<file path="src/rtl/mem_port_arbiter.sv">
// Merges an instruction-fetch port (A) and a data port (B) onto one memory port.
// B has priority, but after MAX_B_STREAK back-to-back B grants with A waiting, A is served.
module mem_port_arbiter #(
    parameter int unsigned ADDR_WIDTH   = 32,
    parameter int unsigned DATA_WIDTH   = 32,
    parameter int unsigned MAX_B_STREAK = 4
) (
    input  logic                    clk,
    input  logic                    rst,
    input  logic                    read_a,
    input  logic [ADDR_WIDTH-1:0]   address_a,
    output logic                    resp_a,
    output logic [DATA_WIDTH-1:0]   rdata_a,
    input  logic                    read_b,
    input  logic                    write,
    input  logic [DATA_WIDTH/8-1:0] wmask,
    input  logic [ADDR_WIDTH-1:0]   address_b,
    input  logic [DATA_WIDTH-1:0]   wdata,
    output logic                    resp_b,
    output logic [DATA_WIDTH-1:0]   rdata_b,
    output logic                    pmem_read,
    output logic                    pmem_write,
    output logic [DATA_WIDTH/8-1:0] pmem_wmask,
    output logic [ADDR_WIDTH-1:0]   pmem_address,
    output logic [DATA_WIDTH-1:0]   pmem_wdata,
    input  logic                    pmem_resp,
    input  logic [DATA_WIDTH-1:0]   pmem_rdata
);

    localparam int unsigned MaskWidth   = DATA_WIDTH / 8;
    localparam int unsigned StreakWidth = $clog2(MAX_B_STREAK + 1);
    localparam logic [StreakWidth-1:0] StreakMax = StreakWidth'(MAX_B_STREAK);

    typedef enum logic [1:0] {StIdle, StServeA, StServeB} state_e;

    state_e                   state_q, state_d;
    logic [StreakWidth-1:0]   streak_q, streak_d;
    logic                     read_q, read_d;
    logic                     write_q, write_d;
    logic [MaskWidth-1:0]     wmask_q, wmask_d;
    logic [ADDR_WIDTH-1:0]    address_q, address_d;
    logic [DATA_WIDTH-1:0]    wdata_q, wdata_d;
    logic                     req_a, req_b;

    assign req_a = read_a;
    assign req_b = read_b | write;

    assign pmem_read    = read_q;
    assign pmem_write   = write_q;
    assign pmem_wmask   = wmask_q;
    assign pmem_address = address_q;
    assign pmem_wdata   = wdata_q;

    always_comb begin
        state_d   = state_q;
        streak_d  = streak_q;
        read_d    = read_q;
        write_d   = write_q;
        wmask_d   = wmask_q;
        address_d = address_q;
        wdata_d   = wdata_q;
        resp_a    = 1'b0;
        resp_b    = 1'b0;
        rdata_a   = '0;
        rdata_b   = '0;

        unique case (state_q)
            StIdle: begin
                // Streak only advances while A is actually being held off.
                if (req_b && (!req_a || streak_q < StreakMax)) begin
                    state_d   = StServeB;
                    read_d    = read_b & ~write;
                    write_d   = write;
                    wmask_d   = wmask;
                    address_d = address_b;
                    wdata_d   = wdata;
                    if (req_a) begin
                        streak_d = (streak_q == StreakMax) ? streak_q
                                                           : streak_q + StreakWidth'(1);
                    end else begin
                        streak_d = '0;
                    end
                end else if (req_a) begin
                    state_d   = StServeA;
                    read_d    = 1'b1;
                    write_d   = 1'b0;
                    wmask_d   = '0;
                    address_d = address_a;
                    wdata_d   = '0;
                    streak_d  = '0;
                end else begin
                    read_d  = 1'b0;
                    write_d = 1'b0;
                end
            end
            StServeA: begin
                if (pmem_resp) begin
                    resp_a  = 1'b1;
                    rdata_a = pmem_rdata;
                    read_d  = 1'b0;
                    write_d = 1'b0;
                    state_d = StIdle;
                end
            end
            StServeB: begin
                if (pmem_resp) begin
                    resp_b  = 1'b1;
                    rdata_b = pmem_rdata;
                    read_d  = 1'b0;
                    write_d = 1'b0;
                    state_d = StIdle;
                end
            end
            default: state_d = StIdle;
        endcase
    end

    always_ff @(posedge clk) begin
        if (rst) begin
            state_q   <= StIdle;
            streak_q  <= '0;
            read_q    <= 1'b0;
            write_q   <= 1'b0;
            wmask_q   <= '0;
            address_q <= '0;
            wdata_q   <= '0;
        end else begin
            state_q   <= state_d;
            streak_q  <= streak_d;
            read_q    <= read_d;
            write_q   <= write_d;
            wmask_q   <= wmask_d;
            address_q <= address_d;
            wdata_q   <= wdata_d;
        end
    end

endmodule
</file>
<file path="config.mk">
export PLATFORM = ihp-sg13g2
export DESIGN_NAME = mem_port_arbiter
export DESIGN_NICKNAME = d
export VERILOG_FILES = /design/src/rtl/mem_port_arbiter.sv
export SDC_FILE = /design/constraint.sdc
export NUM_CORES = 1
export LEC_CHECK = 0
export BUFFER_PORTS_ARGS = -buffer_cell sg13g2_buf_2
export CELL_PAD_IN_SITES_DETAIL_PLACEMENT = 0
export CELL_PAD_IN_SITES_GLOBAL_PLACEMENT = 2
export CORE_UTILIZATION = 28
export CTS_CLUSTER_DIAMETER = 120
export DETAILED_ROUTE_END_ITERATION = 16
export PLACE_DENSITY_LB_ADDON = 0.3
export SKIP_LAST_GASP = 1
export SLEW_MARGIN = 20
export SYNTH_ARGS = -nofsm -noshare
export SYNTH_HDL_FRONTEND = slang
export SYNTH_SLANG_ARGS = --single-unit
</file>
<file path="constraint.sdc">
create_clock -name clk -period 2 [get_ports clk]
set_input_delay 0.4 -clock clk [delete_from_list [all_inputs] [get_ports clk]]
set_output_delay 0.4 -clock clk [all_outputs]
set_load 0.01 [all_outputs]
</file>
==> results.json, run 1 <==
{
  "dieArea_mm2": 0.0371,
  "ys_seq_elements": 75,
  "dieWidth_um": 192,
  "rows": 41,
  "nets": 943,
  "grt_overflow": 0,
  "pin_count": 274,
  "multi_input_area_mm2": 0.00257,
  "vias": 4036,
  "metal2Wirelength_um": 12300,
  "seq_area_frac_synth_pct": 52.9,
  "taps": 0,
  "cts_made_buffers": 17,
  "fin_crit_ns": 1.79,
  "synthesis.area_mm2": 0.00695,
  "worstSetupEndpointType": "primary output",
  "core_mm2": 0.0243,
  "synth.distinct_cells": 25,
  "register_area_mm2": 0.00367,
  "drive_gt1_share_pct": 36.6,
  "die_h_um": 192,
  "antenna_cells": 0,
  "cts-root-buf": "buf_8",
  "worstPathArrival_ns": 1.39,
  "grt_pass1_wl_um": 30900,
  "grt_pass1_vias": 4242,
  "clock-sinks": 75,
  "hp-class": "input pin to register",
  "path_class": "register to primary output",
  "worstMarginPinSlew_ns": 0.242,
  "clock.fmax_ghz": 0.557,
  "skew_ns": 0.00520,
  "hpwl_um": 18200,
  "hold_buffers": 0,
  "placed_cells": 786,
  "n_fill_cell": 1565,
  "drtIter0Drc": 158,
  "clk_pin_slew_ns": 0.03,
  "routed_wl_um": 21200,
  "metal4_length_um": 168,
  "cts_tree": "done",
  "fin_tns_setup_ns": 0,
  "required_ns": 1.60,
  "drt_pre_antenna_iters": 4,
  "path_max_fanout": 8,
  "vias_per_cell": 5.00,
  "stdcell_count": 808,
  "area_delta_synth_final_pct": 53.4,
  "power_mw": 4.49,
  "violations": "max-fanout violations",
  "gp_congestion": 0.562,
  "clk_latency_ns": 0.30,
  "fin_area_mm2": 0.0107,
  "drc": 0,
  "p_per_area_mw_per_mm2": 421,
  "status": "finished, violations left",
  "antenna_found_initial": 0,
  "p_leak_nw": 910,
  "avgRoutedWirePerCell_um": 26.2,
  "drv_fanout": 1,
  "cts_setup_buffers": 0,
  "grt_usage_pct": 7.47,
  "htreeDepth": 4,
  "ctsResizeCount": 0,
  "relSlewSlack_pct": 90.3,
  "start_util_pct": 28.6,
  "rsz0062_at_grt": "no",
  "finalCritPeriodShare_pct": 89.7,
  "slew_violations": 0,
  "drv_cap": 0,
  "cts_max_path_buffers": 2,
  "grt_max_degree": 17,
  "route.metal3.wl_um": 8690,
  "synth_warnings": 1,
  "syn_inst": 420,
  "cp-start-kind": "register",
  "placed_area_mm2": 0.00988,
  "postRouteAntennaNets": 0,
  "hold_viol_final": 0,
  "vdd_drop_max_mv": 12.2,
  "finalSetupViolCount": 0,
  "portBuffers": 273,
  "avgSynthCellArea_um2": 16.5
}
-- per-layer routing --
metal,up-vias,global-route usage [%],share of wire [%]
Metal5,-,0,0
Metal2,1805,19.8,58
Metal1,2197,-,-
Metal3,34,11.0,41
Metal4,0,0,0.79
-- cells in the mapped netlist, drive strengths merged --
cell	count	area, um^2
a21oi	37	336
a221oi	32	464
a22oi	38	412
and2	66	599
buf	37	492
dfrbpq	75	3670
inv	37	201
nand2	39	283
nand2b	1	9.07
nand3	1	9.07
nand4	1	10.9
nor2	43	319
nor2b	1	9.07
nor3	2	25.4
nor4	2	21.8
o21ai	4	36.3
or2	1	9.07
or3	2	25.4
tiehi	1	7.26
-- report_power, final --
part,switching [mW],internal (mW),total (mW)
clock,0.505,1.20,1.71
combinational,0.295,0.251,0.546
sequential,0.0448,2.19,2.24
-- worst max-delay path, stage by stage, from the launching register on --
cell and delay [ns]:
dfrbpq_1 0.24, nor2b_1 0.15, and2_1 0.19, buf_1 0.15, buf_1 0.16, and2_1 0.12, buf_2 0.08
-- per-stage QoR --
step | hold slack (ns) | util (%) | worst slack [ns]
2_1_floorplan | 0.289 | - | 0.720
3_3_place_gp | 0.291 | 40.6 | 0.435
3_5_place_dp | 0.294 | 40.6 | 0.411
4_1_cts | 0.260 | 43.8 | 0.155
5_1_grt | 0.262 | 43.8 | 0.0255
6_report | 0.285 | 43.8 | 0.205
-- placed cells by master, fill, tap and decap left out, drive strengths merged --
cell type,count
a21oi,37
a221oi,32
a22oi,38
and2,66
buf,346
dfrbpq,75
inv,42
nand2,39
nand2b,1
nand3,1
nand4,1
nor2,43
nor2b,1
nor3,2
nor4,2
o21ai,4
or2,1
or3,2
tiehi,75
-- final cells by class --
type | instances | share of cell area (%)
multi-input combinational | 270 | 24.1
clock inverter | 5 | 0.255
clock buffer | 17 | 7.03
timing repair buffer | 329 | 27.1
sequential | 75 | 34.5
inverter | 37 | 1.89
tie | 75 | 5.11
-- final timing paths --
path | from | endpoint | slack [ns] | cells past startpoint
worst max register to register | state_q[1] | pmem_address[19] | 0.72 | 7
worst min register to register | pmem_address[14] | pmem_address[14] | 0.30 | 2
worst max-delay path | state_q[1] | rdata_b[20] | 0.21 | 6
worst min-delay path | address_b[7] | pmem_address[7] | 0.29 | 3
-- cells by family after synthesis --
logic type | Yosys count | share of synthesized area (%)
simple gates | 159 | 19.0
flops | 75 | 52.9
other cells | 1 | 0.105
buf+inv | 74 | 9.98
compound gates | 111 | 18.0
-- flip-flops by register name, summed over array words and instances, names as in the netlist --
signal / count
state_q: 2
pmem_read: 1
pmem_write: 1
pmem_wdata: 32
pmem_address: 32
streak_q: 3
pmem_wmask: 4
Power figures use the tool's default switching activity.
==> run 2, diff against run 1 <==
--- a/config.mk
+++ b/config.mk
@@ -5,6 +5,7 @@
 export SDC_FILE = /design/constraint.sdc
 export NUM_CORES = 1
 export LEC_CHECK = 0
+export ABC_AREA = 1
 export BUFFER_PORTS_ARGS = -buffer_cell sg13g2_buf_2
 export CELL_PAD_IN_SITES_DETAIL_PLACEMENT = 0
 export CELL_PAD_IN_SITES_GLOBAL_PLACEMENT = 2
==> results.json, run 2 <==
{
  "status": "finished, violations left",
  "violations": "max-fanout violations",
  "vias": 4279,
  "slew_violations": 0,
  "cp-endpoint": "rdata_b[28]",
  "ctsResizeCount": 0,
  "cts_made_buffers": 17,
  "drv_cap": 0,
  "cp-start-kind": "register",
  "seq_area_frac_synth_pct": 48.5,
  "p_per_area_mw_per_mm2": 420,
  "synth_mux_area_share_pct": 0,
  "placed_area_mm2": 0.0104,
  "rows": 43,
  "grt_pass1_vias": 4585,
  "metal2Wirelength_um": 12700,
  "hold_buffers": 0,
  "hp-class": "input pin to register",
  "clock.fmax_ghz": 0.587,
  "skew_ns": 0.00439,
  "postRouteAntennaNets": 0,
  "dieWidth_um": 199,
  "critPathLaunch": "state_q[1]",
  "synth-compound-area-share_pct": 9.44,
  "htreeDepth": 4,
  "register_area_mm2": 0.00367,
  "hold_viol_final": 0,
  "drc": 0,
  "pin_count": 274,
  "n_fill_cell": 1753,
  "path_max_fanout": 8,
  "core_mm2": 0.0267,
  "finalSetupViolCount": 0,
  "relSlewSlack_pct": 91.8,
  "start_util_pct": 28.4,
  "synth.distinct_cells": 22,
  "cts_max_path_buffers": 2,
  "multi_input_area_mm2": 0.00306,
  "utilization_pct": 42.0,
  "drive_gt1_share_pct": 33.2,
  "p_leak_nw": 1020,
  "finalCritPeriodShare_pct": 85.2,
  "synthXorXnorAreaFrac_pct": 0.192,
  "synthesis.area_mm2": 0.00757,
  "avgRoutedWirePerCell_um": 24.3,
  "taps": 0,
  "yosys-top-cells-area": "dfrbpq_1 49%, nor2_1 9.7%, nor2b_1 7.9%, nand2_1 7.8%, a21oi_1 5.2%",
  "required_ns": 1.60,
  "top_layer_used": "Metal4",
  "gp_congestion": 0.562,
  "cts_tree": "done",
  "dp_worst_setup_slack_ns": 0.441,
  "rr_worst_depth": 8,
  "regToRegEndpoint": "pmem_address[8]",
  "worstPathArrival_ns": 1.30,
  "route.metal3.wl_um": 9480,
  "synth_top_area_cell": "dfrbpq_1",
  "portBuffers": 273,
  "synth_top_cells_by_count": "101 x nor2_1, 81 x nand2_1, 75 x dfrbpq_1",
  "fin_area_mm2": 0.0112,
  "drt_pre_antenna_iters": 4,
  "area_delta_synth_final_pct": 48.2,
  "power_mw": 4.71,
  "final_cell_mix": "278 x buf_2, 101 x nor2_1, 81 x nand2_1, 75 x dfrbpq_1, 75 x tiehi",
  "clk_pin_slew_ns": 0.03,
  "layout_setup_ws_ns": 0.296,
  "cts_setup_buffers": 0,
  "drtIter0Drc": 132,
  "fin_crit_ns": 1.70,
  "grt_usage_pct": 7.33,
  "vias_per_cell": 4.67,
  "antenna_found_initial": 0,
  "avgSynthCellArea_um2": 14.4,
  "clk_latency_ns": 0.30,
  "grt_max_degree": 17,
  "clock-sinks": 75,
  "reg2reg_setup_slack_ns": 0.68,
  "cp_cell_sequence": "inv_1, nor2_1, nand2_1, buf_2, buf_1, nor2_1, buf_2",
  "grt_pass1_wl_um": 32400,
  "rsz0062_at_grt": "no",
  "hpwl_um": 19300,
  "vdd_drop_max_mv": 9.87,
  "worstSetupEndpointType": "primary output",
  "synthMostInstantiatedCell": "nor2_1",
  "fin_tns_setup_ns": 0,
  "grt_overflow": 0,
  "synth_warnings": 1,
  "drv_fanout": 1,
  "nets": 1052,
  "final_common_cell": "buf_2",
  "r2r-start": "state_q[1]",
  "routed_wl_um": 22300,
  "ys_seq_elements": 75,
  "synthFlopType": "dfrbpq_1",
  "antenna_cells": 0,
  "dieArea_mm2": 0.0398,
  "syn_inst": 527,
  "die_h_um": 199,
  "path_class": "register to primary output",
  "whs_path_depth": 3,
  "worstMarginPinSlew_ns": 0.206,
  "metal4_length_um": 89,
  "cts-root-buf": "buf_8",
  "synth_top_area_share_pct": 48.5,
  "cp_slowest_stage_delay_ns": 0.22,
  "synth_comb_area_leader": "simple AND/OR/NAND/NOR gates",
  "yosys.area_share.simple_pct": 30.7,
  "critPathSlowestCell": "dfrbpq_1"
}
-- run 2: worst max-delay path: cells and delay by family, from the launching register on --
kind                   cells  cell delay, ns
buffers and inverters      4            0.45
AND/OR/NAND/NOR            3            0.34
flip-flops                 1            0.22
-- run 2: cells by family (layout without fill, tap and decap cells) --
| logic type | count (synthesis) | count (layout) |
|---|---|---|
| simple gates | 292 | 292 |
| other cells | 1 | 75 |
| xor+xnor | 1 | 1 |
| buf+inv | 80 | 396 |
| compound gates | 78 | 78 |
| flops | 75 | 75 |
-- run 2: where the power goes --
| part | internal [mW] | switching, mW | total [mW] |
|---|---|---|---|
| Combinational | 0.320 | 0.388 | 0.708 |
| Sequential | 2.23 | 0.0549 | 2.29 |
| Clock | 1.20 | 0.508 | 1.71 |
-- run 2: worst min path at each step --
stage / from / end / slack (ns)
final: wdata[18] / pmem_wdata[18] / 0.28
after global placement: streak_q[1] / streak_q[1] / 0.28
after floorplan: streak_q[1] / streak_q[1] / 0.27
after detailed placement: streak_q[1] / streak_q[1] / 0.28
after CTS: wdata[18] / pmem_wdata[18] / 0.26
after global routing: wdata[18] / pmem_wdata[18] / 0.25
-- run 2: final cells by class --
| cell class | count | area share, % |
|---|---|---|
| clock buffer | 17 | 6.68 |
| clock inverter | 5 | 0.243 |
| inverter | 44 | 2.25 |
| tie | 75 | 4.85 |
| timing repair buffer | 330 | 26.0 |
| multi-input combinational | 371 | 27.2 |
| sequential | 75 | 32.8 |
-- run 2: stage by stage --
stage | cells | hold WS [ns]
floorplan | 601 | 0.265
global placement | 895 | 0.278
detailed placement | 895 | 0.279
CTS | 917 | 0.256
global route | 917 | 0.246
finish | 917 | 0.278
-- run 2: per-layer routing --
layer | vias to the layer above | track usage (%)
Metal1 | 2413 | -
Metal3 | 24 | 11.3
Metal4 | 0 | 0
Metal5 | - | 0
Metal2 | 1842 | 18.8
==> run 3, diff against run 2 <==
--- a/config.mk
+++ b/config.mk
@@ -13,6 +13,7 @@
 export CTS_CLUSTER_DIAMETER = 120
 export DETAILED_ROUTE_END_ITERATION = 16
 export PLACE_DENSITY_LB_ADDON = 0.3
+export SETUP_SLACK_MARGIN = 0.5
 export SKIP_LAST_GASP = 1
 export SLEW_MARGIN = 20
 export SYNTH_ARGS = -nofsm -noshare
==> results.json, run 3 (synthesis gave the netlist of run 2 again) <==
{
  "status": "finished, violations left",
  "violations": "max-fanout violations",
  "drtIter0Drc": 173,
  "final_cell_mix": "281 x buf_2, 80 x nand2_1, 75 x nor2_1, 75 x tiehi, 73 x dfrbpq_1",
  "rows": 43,
  "hpwl_um": 19300,
  "grt_max_degree": 17,
  "worstMarginPinSlew_ns": 0.208,
  "htreeDepth": 4,
  "crit_family": "buffers and inverters",
  "avgRoutedWirePerCell_um": 24.5,
  "dieWidth_um": 199,
  "portBuffers": 273,
  "worstPathArrival_ns": 1.11,
  "path_max_fanout": 8,
  "final_common_cell": "buf_2",
  "critPathBufInv": 4,
  "taps": 0,
  "rsz0062_at_grt": "yes",
  "drc": 0,
  "critPathSlowestCell": "dfrbpq_2",
  "hp-class": "input pin to register",
  "path_class": "register to primary output",
  "placed_cells": 895,
  "metal2Wirelength_um": 12900,
  "p_leak_nw": 1000,
  "vias": 4343,
  "cp_slowest_stage_delay_ns": 0.20,
  "fin_tns_setup_ns": 0,
  "die_h_um": 199,
  "p_per_area_mw_per_mm2": 411,
  "rr_worst_depth": 9,
  "fin_crit_ns": 1.51,
  "cts_tree": "done",
  "clk_latency_ns": 0.30,
  "skew_ns": 0.00440,
  "area_delta_synth_final_pct": 52.9,
  "grt_pass1_wl_um": 32600,
  "antenna_cells": 0,
  "vias_per_cell": 4.68,
  "grt_usage_pct": 7.39,
  "stdcell_count": 928,
  "cp-start-kind": "register",
  "routed_wl_um": 22800,
  "vdd_drop_max_mv": 9.89,
  "clock.fmax_ghz": 0.664,
  "drv_fanout": 1,
  "route.metal3.wl_um": 9600,
  "worstSetupEndpointType": "primary output",
  "grt_pass1_vias": 4609,
  "drv_cap": 0,
  "metal4_length_um": 278,
  "core_mm2": 0.0267,
  "pin_count": 274,
  "drive_gt1_share_pct": 37.6,
  "hold_viol_final": 0,
  "clock-sinks": 75,
  "nets": 1063,
  "required_ns": 1.60,
  "finalSetupViolCount": 0,
  "cts-root-buf": "buf_8",
  "grt_overflow": 0,
  "slew_violations": 0,
  "postRouteAntennaNets": 0,
  "dieArea_mm2": 0.0398,
  "clk_pin_slew_ns": 0.03,
  "relSlewSlack_pct": 91.7,
  "start_util_pct": 28.4,
  "antenna_found_initial": 0,
  "cts_max_path_buffers": 2,
  "whs_path_depth": 3,
  "cts_made_buffers": 17,
  "finalCritPeriodShare_pct": 75.3,
  "critical_path_depth": 6,
  "drt_pre_antenna_iters": 4,
  "gp_congestion": 0.562,
  "power_mw": 4.76,
  "cp_cell_sequence": "buf_1, nor3_2, inv_4, buf_4, nor2_1, buf_2",
  "utilization_pct": 43.4
}
run 3: cell count changes in the layout (fill, tap and decap cells not counted), sizes merged:
cell / previous run / this run
buf: 347 / 358
run 3: final timing paths:
path / startpoint / endpoint / slack [ns]
hold / removal: wdata[18] / pmem_wdata[18] / 0.28
setup reg to reg: state_q[1] / pmem_address[10] / 0.64
setup / recovery: state_q[1] / rdata_a[16] / 0.49
hold reg to reg: streak_q[1] / streak_q[1] / 0.28
run 3: report_power, final:
part	internal [mW]	switching [mW]
registers	2.24	0.0556
clock network	1.20	0.509
logic	0.349	0.404
run 3: cell type report:
class | count | area, um^2
clock buffer | 17 | 749
fill | 1750 | 15100
clock inverter | 5 | 27.2
tie | 75 | 544
sequential | 75 | 3680
timing repair buffer | 341 | 3150
inverter | 44 | 261
multi-input combinational | 371 | 3160
run 3: what timing repair did:
action / 4_1_cts / 5_1_grt
endpoints found under the setup margin: 61 / 57
pin swaps: 1 / 3
gates cloned: 0 / 0
gates resized for setup: 11 / 47
hold buffers: 0 / 0
setup buffers: 5 / 6
run 3: worst reg2reg max path: cells and delay by family, from the launching register on:
family          cells  stage delay (ns)
flops               1             0.20
simple gates        2             0.18
compound gates      2             0.25
buf+inv             5             0.62
run 3: through the flow:
stage / hold WS, ns / instance area (um^2) / worst slack, ns
5_1_grt: 0.246 / 11600 / 0.419
3_5_place_dp: 0.279 / 10400 / 0.441
4_1_cts: 0.256 / 11300 / 0.498
2_1_floorplan: 0.265 / 8110 / 0.665
3_3_place_gp: 0.278 / 10400 / 0.448
6_report: 0.277 / 11600 / 0.494
run 3: routing by layer:
layer	share of wire, %	vias to the layer above	GRT usage (%)
Metal1	-	2435	-
Metal2	57	1870	19.0
Metal3	42	38	11.3
Metal4	1.2	0	0
Metal5	0	-	0
